## src/rtl/piso_if.sv

```systemverilog
// Handshake/bus bundle between the pixel fetch side and the serialiser.
// The dblEn pixel-doubling control exists only when PISO_PIXDOUBLE_EN is defined.
interface piso_if #(
    parameter int WIDTH = 8
);
    logic [WIDTH-1:0] parIn;
    logic             loadStb;
    logic             loadReady;
    logic             shiftEn;
`ifdef PISO_PIXDOUBLE_EN
    logic             dblEn;
`endif
    logic             out;
    logic             outValid;
    logic             underrun;

`ifdef PISO_PIXDOUBLE_EN
    modport master (output parIn, loadStb, shiftEn, dblEn,
                    input  loadReady, out, outValid, underrun);
    modport slave  (input  parIn, loadStb, shiftEn, dblEn,
                    output loadReady, out, outValid, underrun);
`else
    modport master (output parIn, loadStb, shiftEn,
                    input  loadReady, out, outValid, underrun);
    modport slave  (input  parIn, loadStb, shiftEn,
                    output loadReady, out, outValid, underrun);
`endif
endinterface

```

## src/rtl/piso_serializer.sv

```systemverilog
// Double-buffered parallel-in/serial-out pixel serialiser: a holding register
// queues the next word so words stream gap-free. Optional macro PISO_PIXDOUBLE_EN adds dblEn.
module piso_serializer #(
    parameter int   WIDTH      = 8,
    parameter bit   MSB_FIRST  = 1'b1,
    parameter logic IDLE_LEVEL = 1'b0
) (
    input logic   clk,
    input logic   nReset,
    piso_if.slave bus
);
    localparam int              CNT_W = $clog2(WIDTH);
    localparam logic [CNT_W-1:0] LAST = CNT_W'(WIDTH - 1);

    typedef enum logic {S_IDLE, S_ACTIVE} state_t;

    state_t             state, state_nx;
    logic [WIDTH-1:0]   sreg, sreg_nx;
    logic [WIDTH-1:0]   hold, hold_nx;
    logic [CNT_W-1:0]   cnt, cnt_nx;
    logic               hold_full, hold_full_nx;
    logic               underrun_q, underrun_nx;
    logic               advance;
`ifdef PISO_PIXDOUBLE_EN
    logic               phase, phase_nx;
`endif

    function automatic logic [WIDTH-1:0] shift_word(input logic [WIDTH-1:0] v);
        if (MSB_FIRST) return {v[WIDTH-2:0], 1'b0};
        else           return {1'b0, v[WIDTH-1:1]};
    endfunction

    function automatic logic head_bit(input logic [WIDTH-1:0] v);
        return MSB_FIRST ? v[WIDTH-1] : v[0];
    endfunction

    // With doubling, only every second qualified edge moves to the next bit.
`ifdef PISO_PIXDOUBLE_EN
    assign advance = bus.shiftEn & (~bus.dblEn | phase);
`else
    assign advance = bus.shiftEn;
`endif

    always_ff @(posedge clk or negedge nReset) begin
        if (!nReset) begin
            state      <= S_IDLE;
            sreg       <= '0;
            hold       <= '0;
            cnt        <= '0;
            hold_full  <= 1'b0;
            underrun_q <= 1'b0;
`ifdef PISO_PIXDOUBLE_EN
            phase      <= 1'b0;
`endif
        end else begin
            state      <= state_nx;
            sreg       <= sreg_nx;
            hold       <= hold_nx;
            cnt        <= cnt_nx;
            hold_full  <= hold_full_nx;
            underrun_q <= underrun_nx;
`ifdef PISO_PIXDOUBLE_EN
            phase      <= phase_nx;
`endif
        end
    end

    always_comb begin
        state_nx     = state;
        sreg_nx      = sreg;
        hold_nx      = hold;
        cnt_nx       = cnt;
        hold_full_nx = hold_full;
        underrun_nx  = 1'b0;
`ifdef PISO_PIXDOUBLE_EN
        phase_nx     = phase;
`endif
        case (state)
            S_IDLE: begin
                if (hold_full && bus.shiftEn) begin
                    sreg_nx      = hold;
                    cnt_nx       = '0;
                    hold_full_nx = 1'b0;
                    state_nx     = S_ACTIVE;
`ifdef PISO_PIXDOUBLE_EN
                    phase_nx     = 1'b0;
`endif
                end
            end
            S_ACTIVE: begin
`ifdef PISO_PIXDOUBLE_EN
                if (bus.shiftEn) phase_nx = bus.dblEn & ~phase;
`endif
                if (advance) begin
                    if (cnt != LAST) begin
                        sreg_nx = shift_word(sreg);
                        cnt_nx  = cnt + 1'b1;
                    end else if (hold_full) begin
                        sreg_nx      = hold;
                        cnt_nx       = '0;
                        hold_full_nx = 1'b0;
                    end else begin
                        state_nx    = S_IDLE;
                        underrun_nx = 1'b1;
                    end
                end
            end
            default: state_nx = S_IDLE;
        endcase
        // A transfer needs hold_full=1, so it can never coincide with an accepted load.
        if (bus.loadStb && !hold_full) begin
            hold_nx      = bus.parIn;
            hold_full_nx = 1'b1;
        end
    end

    assign bus.loadReady = ~hold_full;
    assign bus.outValid  = (state == S_ACTIVE);
    assign bus.out       = (state == S_ACTIVE) ? head_bit(sreg) : IDLE_LEVEL;
    assign bus.underrun  = underrun_q;
endmodule

```

## src/flat_wrapper.sv

```systemverilog
// flat-port wrapper written by rule: the top's interface ports become plain ports
module piso_serializer_flat 
#(
    parameter int   WIDTH      = 8,
    parameter bit   MSB_FIRST  = 1'b1,
    parameter logic IDLE_LEVEL = 1'b0
)
  (clk, nReset, bus_parIn, bus_loadStb, bus_shiftEn, bus_loadReady, bus_out, bus_outValid, bus_underrun);
  piso_if #(.WIDTH(WIDTH)) bus_i ();
  input logic clk;
  input logic nReset;
  input wire logic [$bits(bus_i.parIn)-1:0] bus_parIn;
  input wire logic [$bits(bus_i.loadStb)-1:0] bus_loadStb;
  input wire logic [$bits(bus_i.shiftEn)-1:0] bus_shiftEn;
  output wire logic [$bits(bus_i.loadReady)-1:0] bus_loadReady;
  output wire logic [$bits(bus_i.out)-1:0] bus_out;
  output wire logic [$bits(bus_i.outValid)-1:0] bus_outValid;
  output wire logic [$bits(bus_i.underrun)-1:0] bus_underrun;
  assign bus_i.parIn = bus_parIn;
  assign bus_i.loadStb = bus_loadStb;
  assign bus_i.shiftEn = bus_shiftEn;
  assign bus_loadReady = bus_i.loadReady;
  assign bus_out = bus_i.out;
  assign bus_outValid = bus_i.outValid;
  assign bus_underrun = bus_i.underrun;
  piso_serializer #(.WIDTH(WIDTH), .MSB_FIRST(MSB_FIRST), .IDLE_LEVEL(IDLE_LEVEL)) u_core (.clk(clk), .nReset(nReset), .bus(bus_i));
endmodule
```

## config.mk

```make
export PLATFORM = ihp-sg13g2
export DESIGN_NAME = piso_serializer_flat
export DESIGN_NICKNAME = d
export VERILOG_FILES = /design/src/rtl/piso_if.sv /design/src/rtl/piso_serializer.sv /design/src/flat_wrapper.sv
export SDC_FILE = /design/constraint.sdc
export NUM_CORES = 1
export LEC_CHECK = 0
export BUFFER_PORTS_ARGS = -buffer_cell sg13g2_buf_2
export CORE_MARGIN = 22
export CORE_UTILIZATION = 47
export DETAILED_ROUTE_END_ITERATION = 12
export PLACE_DENSITY = 0.77
export SETUP_SLACK_MARGIN = 0.2
export SLEW_MARGIN = 25
export SYNTH_ARGS = -nofsm -noshare
export SYNTH_HDL_FRONTEND = slang
export SYNTH_SLANG_ARGS = --single-unit
```

## constraint.sdc

```tcl
create_clock -name clk -period 2.1 [get_ports clk]
set_clock_uncertainty 0.2 [all_clocks]
set_input_delay 0.105 -clock clk [delete_from_list [all_inputs] [get_ports clk]]
set_output_delay 0.105 -clock clk [all_outputs]
set_load 0.1 [all_outputs]
```

## After elaboration in Yosys (flattened, before gate mapping)

Cells that the tools add are included.

- Register bits after elaboration: 22
- Input bits: 12
- Output and inout port bits: 4
- Word-level logic and storage cells: 46

- $add $sub $neg: 1
- Eq/ne operators: 7
- Muxes and demuxes: 25
- Bitwise logic cells: 2
- Reduce and logical (&&, ||, !) cells: 5

Operator list:

| cell | count |
|---|---|
| $mux 8 | 4 |
| $pmux 8 s2 | 1 |
| $mux 1 | 13 |
| $mux 3 | 4 |
| $ne 3x3->1 const B | 4 |
| $pmux 3 s2 | 1 |
| $reduce_and 3->1 | 2 |
| $pmux 1 s2 | 2 |
| $add 3x1->3 const B | 1 |
| $ne 3x1->1 const B | 1 |
| $logic_and 1x1->1 | 2 |
| $ne 2x1->1 const B | 1 |
| $ne 2x2->1 const B | 1 |
| $not 1->1 | 2 |
| $logic_not 1->1 | 1 |

## Logic depth before layout (Yosys ltp)

Gate-level depths: netlist (run 1).

- Depth in word-level cells: 5
- Gate-level depth with buffers: 6
- Mapped depth without buffers: 4

## Worst setup path before layout (run 1)

No wires, ideal clock.

- Kind: register to register
- From: register u_core.state, in the netlist u_core.bus.outValid
- To: register u_core.sreg[1]
- Library setup time: 0.125 ns
- Arrival: 0.988 ns
- Required time: 1.775 ns
- Path slack: 0.786 ns
- Stages on the path, launching flop included: 6
- Path buffers: 1
- Clock period less this slack: 1.314 ns
- Cells stage by stage: dfrbpq_1 buf_8 o21ai_1 a21oi_2 nor2_1 nor3_2

- Longest elaborated chain between the ends: 3
- Elaborated cells on any way between the ends: 6
- Those cells by class: eq/ne: 3; mux: 1; bitwise: 1; reduce/logical: 1

RTL lines:

| element | RTL line | RTL |
|---|---|---|
| start: declaration | piso_serializer.sv:17 | `state_t state, state_nx;` |
| start signal: assignment | piso_serializer.sv:56 | `state <= state_nx;` |
| $not 1->1 | - |  |
| $ne 2x1->1 (no line) | - |  |
| $reduce_and 3->1 (no line) | - |  |
| end signal: assignment | piso_serializer.sv:57 | `sreg <= sreg_nx;` |
| end: declaration | piso_serializer.sv:18 | `logic [WIDTH-1:0] sreg, sreg_nx;` |

Parallel ways exist; a longest one is shown, timed or not.
A chain may end at the register's enable or synchronous reset.

## Worst setup path after layout (run 1)

- From: input port bus_loadStb
- To: register u_core.hold[0]

- Longest elaborated chain between the ends: 1

RTL lines:

| element | RTL line | RTL |
|---|---|---|
| start: declaration | flat_wrapper.sv:13 | `input wire logic [$bits(bus_i.loadStb)-1:0] bus_loadStb;` |
| $logic_and 1x1->1 | piso_serializer.sv:111 | `if (bus.loadStb && !hold_full) begin` |
| end signal: assignment | piso_serializer.sv:58 | `hold <= hold_nx;` |
| end: declaration | piso_serializer.sv:19 | `logic [WIDTH-1:0] hold, hold_nx;` |

Every way passes these cells.

==> results by group, run 1 <==
Critical path
  – R2r endpoint: u_core.hold[0]$_DFFE_PN0P_
  – Critical path fanouts, max: 8
  – Crit-path most repeated cell: dlygate4sd3_1
  – Worst path required time: 1.98 ns
  – Reg2reg path depth: 5
  – Reg2reg setup slack: 0.73 ns
  – CP arrival: 1.40 ns
  – Reg2reg start: u_core.hold_full$_DFFE_PN0P_
  – Worst path slowest cell: dlygate4sd3_1
  – Largest stage delay, worst path: 0.38 ns
  – Worst-path cell chain: dlygate4sd3_1 -> buf_2 -> nor2b_1 -> buf_1 -> nand2_1 -> o21ai_1 -> dlygate4sd3_1
  – CP startpoint: bus_loadStb
  – CP Capture Type: flip-flop
  – CP Launch Type: primary input
  – Setup CP Type: primary input to flip-flop

Drt
  – Metal2 Wirelength: 1.606 mm
  – Via count: 757
  – Post-DR vias/cell: 5.607
  – DR pass1 iterations: 4
  – Wirelength per Cell: 21.58 um
  – Post-route ant nets: 0
  – DR WL Metal4: 63 um
  – Post-Route WL: 2.913 mm
  – 1st-iter DRT viols: 51
  – Detailed-route DRC error count: 0
  – Metal3 WL: 1.243 mm

Placement
  – Port buffer count: 15
  – Placer Congestion: 0.4950
  – Post-DP HPWL: 2.061 mm

Global routing
  – First-pass GRT wire length: 4.903 mm
  – Grt ovf: 0
  – Largest net degree at the start of global routing: 9
  – Initial antenna violation count: 0
  – Number of global-route vias before repair: 799
  – Gr usage total: 0.03743

Hold path
  – WHS Endpoint: u_core.sreg[0]$_DFFE_PN0P_
  – HP Class: flip-flop to flip-flop
  – Worst hold path startpoint: u_core.sreg[0]$_DFFE_PN0P_
  – Hold path depth: 2

Clocking
  – Worst-Skew Late Latency: 0.19 ns
  – H-tree levels: 2
  – CTS tree: built
  – Clock Path Buffers: 2
  – Root buffer cell: buf_2
  – Clock Pin Slew Worst Setup and Hold Paths: 0.07 ns
  – Num CTS Buffers: 5
  – Post-CTS setup buffer count: 0
  – CTS sink count: 22

Pwr
  – Power Total: 1.494 mW
  – Leakage: 114.9 nW
  – PD cells: 658.8 nW/um2
  – Peak VDD IR: 0.009396 V

Timing
  – Worst-Margin Slew: 0.2428 ns
  – Post-route setup TNS: 0 ns
  – Min cycle time layout: 1.521 ns
  – Tcrit/Tclk final: 0.7245
  – Fin. Hold Viols: 0
  – Final setup fails: 0
  – Final Max Slew Viols: 0
  – RSZ-0062 raised after global routing: no
  – Max-fanout violation count: 0
  – Slew Limit Headroom: 0.9031
  – WHS: 0.1061 ns
  – Max Clk Rate: 0.6573 GHz

Synth
  – Synth Instances: 98
  – Post-Syn Area: 1925 um2
  – Register area share after synthesis: 0.5599
  – YS warnings: 1
  – Post-synth cell types: 20
  – Mapped Nets: 110
  – #FFs+latches synth: 22
  – Post-Syn Area per Cell: 19.64 um2
  – Dominant synthesized flop cell: dfrbpq_1

Run
  – Max cap viols: 0

Layout
  – Share of cells above drive strength 1: 0.2667
  – Antenna cells: 0
  – P&R area growth vs syn: 17.81%
  – Fillcell total: 206
  – Post-layout nets: 147

Floorplan
  – # Taps: 0
  – Die height: 108 um
  – Initial Util: 0.4986
  – DIE WIDTH: 108 um
  – Rows: 16
  – Core footprint: 3861 um2
  – Die footprint: 11660 um2
  – Io pins: 16

Outcome
  – Outcome: finished, final reports clean
critical path, delay by kind of cell:
family	cells	cell delay [ns]
compound gates	1	0.05
buf+inv	4	1.02
simple gates	2	0.23
final cells by class:
cell class	instances	area (um2)	area share
clock inverter	2	10.89	0.004800
multi-input combinational	65	711.2	0.3136
timing repair buffer	35	390.1	0.1720
inverter	6	32.66	0.01440
sequential	22	1078	0.4752
clock buffer	5	45.36	0.02000
through the flow:
| stage | instance area [um2] | setup slack [ns] | cells | utilization |
|---|---|---|---|---|
| after global routing | 2268 | 0.4846 | 135 | 0.5874 |
| after floorplan | 1925 | 0.7862 | 98 | - |
| after global placement | 2016 | 0.9047 | 116 | 0.5221 |
| final | 2268 | 0.5786 | 135 | 0.5874 |
| after detailed placement | 2016 | 0.8777 | 116 | 0.5221 |
| after CTS | 2268 | 0.5850 | 135 | 0.5874 |
cell usage after synthesis, drive strengths merged (2+ instances only):
cell type / count / area (um2)
dfrbpq: 22 / 1078
nor2: 21 / 177.8
mux2: 8 / 145.2
nor3: 8 / 123.4
inv: 6 / 32.66
o21ai: 6 / 54.43
buf: 5 / 103.4
nand2: 4 / 32.66
nor2b: 4 / 36.29
a21oi: 3 / 32.66
a22oi: 3 / 32.55
nand2b: 3 / 27.22
and2: 2 / 18.14
nand3: 2 / 18.14
kinds of logic after synthesis:
logic type / count (synthesis) / synth area share
DFF: 22 / 0.5599
AOI/OAI and AO/OA: 13 / 0.06875
buffers and inverters: 11 / 0.07069
and+or+nand+nor: 44 / 0.2253
muxes: 8 / 0.07541
worst max-delay path by stage:
stage / to / slack, ns / depth (start not counted)
finish: u_core.hold[0]$_DFFE_PN0P_ / 0.58 / 7
global route: u_core.hold[0]$_DFFE_PN0P_ / 0.48 / 7
global placement: u_core.sreg[4]$_DFFE_PN0P_ / 0.90 / 6
CTS: u_core.hold[0]$_DFFE_PN0P_ / 0.59 / 7
detailed placement: u_core.sreg[5]$_DFFE_PN0P_ / 0.88 / 5
floorplan: u_core.sreg[1]$_DFFE_PN0P_ / 0.79 / 5
cell usage in the layout (no fill, tap or decap):
cell,count
nor2b_1,4
o21ai_1,6
a21oi_2,1
and2_1,2
buf_1,8
inv_1,8
mux2_1,8
nor3_1,1
dfrbpq_1,22
nor2_2,7
a22oi_1,3
nand3_1,2
a21oi_1,2
nand2_1,3
buf_2,20
dlygate4sd3_1,12
a21o_1,1
nand2b_1,3
nor3_2,7
nand2_2,1
nor2_1,14
flip-flops by register name, indices dropped and copies added, names as in the netlist:
name                 flops
u_core.hold              8
u_core.sreg              8
u_core.cnt               3
u_core.bus.underrun      1
u_core.bus.outValid      1
u_core.hold_full         1
power by group:
part | switching [mW] | total (mW) | internal (mW)
Sequential | 0.0827 | 0.898 | 0.816
Clock | 0.0885 | 0.139 | 0.0506
Combinational | 0.259 | 0.456 | 0.197
metal layers:
metal,share of wire,track usage,vias to the layer above
Metal2,0.55,0.09697,334
Metal1,-,-,413
Metal4,0.022,0,0
Metal3,0.43,0.05778,10
Metal5,0,0,-
timing repair:
item	4_1_cts	5_1_grt
hold buffers	12	0
endpoints found under the hold margin	17	0
resized for setup	0	0
No activity file was read; power rests on OpenSTA's default activity.
==> run 2: changes to the inputs <==
- ABC_AREA: unset -> 1
- clock period: 2.1 -> 1.43 ns (I/O delays scaled with it)
==> run 2 against run 1 <==
Against the previous run:
- hold slack gained 0.0047 ns
- first-iteration DRC count is 69% higher
- area after synthesis is 2.8% lower
- synthesized cell count increased by 13%
- non-clock buffer count up 10
- routed wire length up 22%
- die area shrank 1.7%
- total power is 41% higher
- clock power grew 44%
- sequential share of layout area is 1.5 points lower
- critical path type is now flip-flop to flip-flop
==> results by group, run 2 <==
Floorplan
  – Initial Util: 0.4919 (-0.006701)
  – # Taps: 0 (unchanged)
  – Die height: 107.1 um (-0.84%)
  – Core footprint: 3803 um2 (-1.5%)
  – Rows: 16 (unchanged)
  – Die footprint: 11470 um2 (-1.7%)
  – DIE WIDTH: 107.1 um (-0.84%)
  – Io pins: 16 (unchanged)

Critical path
  – Critical path fanouts, max: 6 (-2)
  – CP startpoint: u_core.cnt[1]$_DFFE_PN0P_
  – CP arrival: 1.11 ns (-0.29 ns)
  – Reg2reg start: u_core.cnt[1]$_DFFE_PN0P_
  – CP Capture Type: flip-flop
  – Setup CP Type: flip-flop to flip-flop
  – Reg2reg setup slack: 0.20 ns (-0.53 ns)
  – Worst path required time: 1.31 ns (-0.67 ns)
  – CP Launch Type: flip-flop

Clocking
  – Worst-Skew Late Latency: 0.19 ns (about the same)
  – Clock Path Buffers: 2 (unchanged)
  – Clock Pin Slew Worst Setup and Hold Paths: 0.07 ns (about the same)
  – Root buffer cell: buf_2
  – CTS sink count: 22 (unchanged)
  – H-tree levels: 2 (unchanged)
  – CTS tree: built
  – Num CTS Buffers: 5 (unchanged)

Drt
  – Post-DR vias/cell: 5.616 (+0.16%)
  – Post-Route WL: 3.552 mm (+22%)
  – Post-route ant nets: 0 (unchanged)
  – Wirelength per Cell: 22.34 um (+3.5%)
  – Via count: 893 (+18%)
  – Detailed-route DRC error count: 0 (unchanged)
  – DR pass1 iterations: 4 (unchanged)
  – 1st-iter DRT viols: 86 (+69%)

Layout
  – Post-layout nets: 171 (+16%)
  – Most frequent cells in the layout: 39 x nand2_1, 22 x buf_2, 21 x nand3_1
  – Area taken by flip-flops and latches: 1081 um2 (+0.34%)
  – Fillcell total: 197 (-4.4%)
  – P&R area growth vs syn: 25.70%
  – Share of cells above drive strength 1: 0.1761 (-0.09057)
  – Final Util: 0.6183 (+0.03092)
  – Final Cell Area: 2351 um2 (+3.7%)
  – Antenna cells: 0 (unchanged)
  – Area occupied by multi-input gates: 716.7 um2 (+0.77%)
  – Commonest non-fill, non-tap cell in the layout: nand2_1
  – Non-Filler Instances: 159 (+18%)
  – Largest regs: u_core.hold (8), u_core.sreg (8), u_core.cnt (3)

Hold path
  – HP Class: flip-flop to flip-flop
  – Worst hold path startpoint: u_core.hold_full$_DFFE_PN0P_

Pwr
  – Peak VDD IR: 0.006242 V (-34%)
  – Leakage: 106.0 nW (-7.8%)
  – PD cells: 897.3 nW/um2 (+36%)

Global routing
  – First-pass GRT wire length: 5.652 mm (+15%)
  – Grt ovf: 0 (unchanged)
  – Gr usage total: 0.04703 (+0.009598)
  – Number of global-route vias before repair: 914 (+14%)
  – Initial antenna violation count: 0 (unchanged)
  – Largest net degree at the start of global routing: 9 (unchanged)

Timing
  – Fin. Hold Viols: 0 (unchanged)
  – Post-route setup TNS: 0 ns (unchanged)
  – Min cycle time layout: 1.231 ns
  – Max Clk Rate: 0.8124 GHz
  – Slew Limit Headroom: 0.9042 (+0.001059)
  – RSZ-0062 raised after global routing: no
  – Final setup fails: 0 (unchanged)
  – Final Max Slew Viols: 0 (unchanged)
  – Max-fanout violation count: 0 (unchanged)
  – Tcrit/Tclk final: 0.8607
  – Worst-Margin Slew: 0.2402 ns (-0.002656 ns)

Synth
  – #FFs+latches synth: 22 (unchanged)
  – Mapped Nets: 123 (+12%)
  – Synth top area cells: dfrbpq_1 58%, nand2_1 15%, nand3_1 10%, mux2_1 7.8%, inv_1 2.0%
  – YS warnings: 1 (unchanged)
  – Post-synth cell types: 15 (-25%)
  – Count leader, synth: nand2_1
  – Register area share after synthesis: 0.5762 (+0.01627)
  – Top post-synthesis cells by count: 39 x nand2_1, 22 x dfrbpq_1, 21 x nand3_1
  – Share of the synthesized area in the top cell type: 0.5762 (+0.01627)
  – Post-Syn Area per Cell: 16.85 um2 (-14%)
  – Synth Instances: 111 (+13%)
  – Dominant synthesized flop cell: dfrbpq_1
  – Post-Syn Area: 1871 um2 (-2.8%)
  – Area leader, netlist: dfrbpq_1

Placement
  – Placer Congestion: 0.4936 (-0.28%)
  – Placed cells: 133 (+15%)
  – Placed Instance Area: 2052 um2 (+1.8%)
  – Port buffer count: 15 (unchanged)
  – Post-DP HPWL: 2.577 mm (+25%)

Run
  – Max cap viols: 0 (unchanged)

Outcome
  – Outcome: finished, final reports clean
## run 2: cells by family (layout without fill, tap and decap cells)
logic type,after synthesis,in the layout,synth area share
AO/OA/AOI/OAI,4,4,0.02035
buffers and inverters,11,59,0.04074
flip-flops,22,22,0.5762
multiplexers,8,8,0.07760
AND/OR/NAND/NOR,66,66,0.2852
## run 2: metal layers
layer,vias up,track usage,routed length [um]
Metal1,477,-,-
Metal4,0,0,158
Metal2,387,0.1272,1955
Metal5,-,0,0
Metal3,29,0.06886,1438
## run 2: cell type report
type	count	share of cell area
flip-flops and latches	22	0.4599
inverters	7	0.01698
repair buffers	45	0.1944
clock inverters	2	0.004630
clock buffers	5	0.01929
multi-input cells	78	0.3048
## run 2: repair_timing
action / in CTS / in global routing
pin swaps: 1 / 2
hold buffers: 11 / 0
setup buffers: 1 / 7
gates resized for setup: 0 / 3
hold endpoints to repair: 14 / 0
setup endpoints to repair: 6 / 11
## run 2: worst paths after layout
path,cells past startpoint,to
max,7,u_core.sreg[5]$_DFFE_PN0P_
min reg2reg,1,u_core.bus.underrun$_DFF_PN0_
min in group asynchronous,2,u_core.sreg[5]$_DFFE_PN0P_
max in group asynchronous,3,u_core.sreg[3]$_DFFE_PN0P_
min,1,u_core.bus.underrun$_DFF_PN0_
max reg2reg,7,u_core.sreg[5]$_DFFE_PN0P_
## run 2: report_power, final
| group | internal, mW | switching (mW) |
|---|---|---|
| clock | 0.0741 | 0.126 |
| sequential | 1.17 | 0.105 |
| combinational | 0.263 | 0.371 |
| total | 1.51 | 0.602 |
## run 2: metrics by stage
| step | hold slack, ns | setup slack, ns | total power [mW] |
|---|---|---|---|
| floorplan | -0.03149 | 0.2439 | 1.703 |
| global placement | 0.05738 | 0.2573 | 1.834 |
| detailed placement | 0.06464 | 0.1773 | 1.866 |
| CTS | 0.1095 | 0.2178 | 2.082 |
| global route | 0.1348 | 0.1343 | 2.226 |
| finish | 0.1108 | 0.1991 | 2.110 |
## run 2: worst max-delay path, stage by stage, from the launching register on
cell	delay (ns)
dfrbpq_1	0.23
nand3_1	0.15
buf_1	0.12
nand3_1	0.08
nand2_2	0.12
buf_1	0.12
nand2_1	0.05
nand2_1	0.05
==> run 3: changes to the inputs <==
- MAX_ROUTING_LAYER: unset -> Metal4
==> run 3 against run 2 <==
Against the previous run:
- final cell count is the same
- sequential share of layout area is essentially flat
- setup slack gained 0.021 ns
- hold slack lost 0.0014 ns
- core utilization is essentially flat
- non-clock buffer count is the same
- clock power is essentially flat
- maximum frequency grew 1.7%
- register-to-register slack gained 0.02 ns
- sequential power is essentially flat
==> results by group, run 3 (synthesis results as in run 2) <==
Placement
  – Placer Congestion: 0.6081 (+23%)
  – Port buffer count: 15 (unchanged)
  – Placed cells: 133 (unchanged)
  – Post-DP HPWL: 2.577 mm (unchanged)

Timing
  – Min cycle time layout: 1.210 ns (-0.02068 ns)
  – Final Max Slew Viols: 0 (unchanged)
  – Tcrit/Tclk final: 0.8463 (-0.01446)
  – Max-fanout violation count: 0 (unchanged)
  – Worst-Margin Slew: 0.2376 ns (-0.002578 ns)
  – Fin. Hold Viols: 0 (unchanged)
  – Slew Limit Headroom: 0.9052 (+0.001028)
  – Final setup fails: 0 (unchanged)
  – Max Clk Rate: 0.8263 GHz (+1.7%)
  – RSZ-0062 raised after global routing: no
  – Post-route setup TNS: 0 ns (unchanged)

Critical path
  – R2r endpoint: u_core.sreg[5]$_DFFE_PN0P_
  – CP bufs+invs: 2 (unchanged)
  – Worst path slowest cell: dfrbpq_2
  – CP arrival: 1.09 ns (-0.02 ns)
  – Setup CP Type: flip-flop to flip-flop
  – Reg2reg setup slack: 0.22 ns (+0.02 ns)
  – Largest stage delay, worst path: 0.22 ns (about the same)
  – Critical path fanouts, max: 6 (unchanged)
  – Worst-path cell chain: nand3_1 -> buf_1 -> nand3_1 -> nand2_2 -> buf_1 -> nand2_1 -> nand2_1
  – CP Capture Type: flip-flop
  – CP Launch Type: flip-flop
  – Reg2reg path depth: 7 (unchanged)
  – Worst path top cell family by delay: simple AND/OR/NAND/NOR gates
  – Reg2reg start: u_core.cnt[0]$_DFFE_PN0P_
  – Worst path required time: 1.31 ns (about the same)

Layout
  – Commonest non-fill, non-tap cell in the layout: nand2_1
  – Largest regs: u_core.hold (8), u_core.sreg (8), u_core.cnt (3)
  – Antenna cells: 0 (unchanged)
  – Share of cells above drive strength 1: 0.1824 (+0.006289)
  – Non-Filler Instances: 159 (unchanged)
  – Final Util: 0.6188 (about the same)
  – Most frequent cells in the layout: 39 x nand2_1, 22 x buf_2, 21 x nand3_1
  – Post-layout nets: 171 (unchanged)
  – P&R area growth vs syn: 25.80% (about the same)

Hold path
  – Worst hold path startpoint: u_core.hold_full$_DFFE_PN0P_
  – WHS Endpoint: u_core.bus.underrun$_DFF_PN0_
  – HP Class: flip-flop to flip-flop
  – Hold path depth: 1 (unchanged)

Drt
  – Metal3 WL: 1.495 mm (+4.0%)
  – Via count: 899 (+0.67%)
  – DR WL Metal4: 125 um (-21%)
  – DR pass1 iterations: 4 (unchanged)
  – 1st-iter DRT viols: 80 (-7.0%)
  – Post-DR vias/cell: 5.654 (+0.67%)
  – Detailed-route DRC error count: 0 (unchanged)
  – Post-route ant nets: 0 (unchanged)
  – Wirelength per Cell: 22.58 um (+1.1%)
  – Metal2 Wirelength: 1.971 mm (+0.82%)
  – Post-Route WL: 3.591 mm (+1.1%)

Clocking
  – Worst-Skew Late Latency: 0.20 ns (about the same)
  – CTS sink count: 22 (unchanged)
  – Num CTS Buffers: 5 (unchanged)
  – CTS tree: built
  – Root buffer cell: buf_2
  – Clock Pin Slew Worst Setup and Hold Paths: 0.07 ns (about the same)
  – Clock Path Buffers: 2 (unchanged)
  – H-tree levels: 2 (unchanged)

Floorplan
  – Rows: 16 (unchanged)
  – Initial Util: 0.4919 (unchanged)
  – Die footprint: 11470 um2 (unchanged)
  – Core footprint: 3803 um2 (unchanged)
  – # Taps: 0 (unchanged)
  – DIE WIDTH: 107.1 um (unchanged)
  – Die height: 107.1 um (unchanged)
  – Io pins: 16 (unchanged)

Outcome
  – Outcome: finished, final reports clean

Global routing
  – Initial antenna violation count: 0 (unchanged)
  – Grt ovf: 0 (unchanged)
  – Largest net degree at the start of global routing: 9 (unchanged)
  – Number of global-route vias before repair: 918 (+0.44%)
  – Gr usage total: 0.06625 (+0.01923)
  – First-pass GRT wire length: 5.745 mm (+1.6%)

Pwr
  – Peak VDD IR: 0.006255 V (+0.20%)
  – Leakage: 106.0 nW (about the same)
  – PD cells: 898.7 nW/um2 (+0.17%)

Run
  – Max cap viols: 0 (unchanged)
[run 3: changes by cell type in the layout (fill, tap and decap cells not counted)]
cell	change
dfrbpq_1	-1
dfrbpq_2	+1
[run 3: repair_timing]
item	4_1_cts	5_1_grt
pin swaps	1	2
setup buffers	1	7
endpoints found under the hold margin	14	0
gates resized for setup	0	4
hold buffers	11	0
endpoints found under the setup margin	6	11
[run 3: cell type report]
class	instances	area, um2
Fill cell	197	1450
Sequential cell	22	1083
Multi-Input combinational cell	78	716.7
Timing Repair Buffer	45	457.2
Clock buffer	5	45.36
Inverter	7	39.92
Clock inverter	2	10.89
[run 3: routing by layer]
layer	GRT usage	vias to the layer above	part of all wire
Metal1	-	477	-
Metal2	0.1299	397	0.55
Metal3	0.06821	25	0.42
Metal4	0	0	0.035
Metal5	-	-	0
[run 3: how the worst max path moves through the flow]
stage / startpoint / to / slack [ns] / cells past startpoint
3_3_place_gp: u_core.cnt[0]$_DFFE_PN0P_ / u_core.sreg[5]$_DFFE_PN0P_ / 0.26 / 6
2_1_floorplan: u_core.bus.outValid$_DFF_PN0_ / bus_out / 0.24 / 3
3_5_place_dp: u_core.cnt[0]$_DFFE_PN0P_ / u_core.sreg[2]$_DFFE_PN0P_ / 0.18 / 6
5_1_grt: u_core.cnt[0]$_DFFE_PN0P_ / u_core.sreg[2]$_DFFE_PN0P_ / 0.15 / 7
4_1_cts: u_core.cnt[1]$_DFFE_PN0P_ / u_core.sreg[2]$_DFFE_PN0P_ / 0.22 / 6
6_report: u_core.cnt[0]$_DFFE_PN0P_ / u_core.sreg[5]$_DFFE_PN0P_ / 0.22 / 7
[run 3: report_power, final]
part	switching, mW	internal [mW]
logic	0.372	0.263
clock network	0.126	0.0740
registers	0.106	1.17
total	0.604	1.51
[run 3: per-stage QoR]
step	setup WS, ns	hold WS, ns	cell area, um2	total power [mW]
floorplan	0.2439	-0.03149	1874	1.703
global placement	0.2573	0.05738	2052	1.834
detailed placement	0.1773	0.06464	2052	1.866
CTS	0.2178	0.1095	2295	2.082
global route	0.1524	0.1290	2353	2.235
finish	0.2198	0.1094	2353	2.115
[run 3: worst reg2reg max path: stages (launching register included)]
cell and delay [ns]:
dfrbpq_2 0.22, nand3_1 0.13, buf_1 0.12, nand3_1 0.08
nand2_2 0.12, buf_1 0.12, nand2_1 0.05, nand2_1 0.05
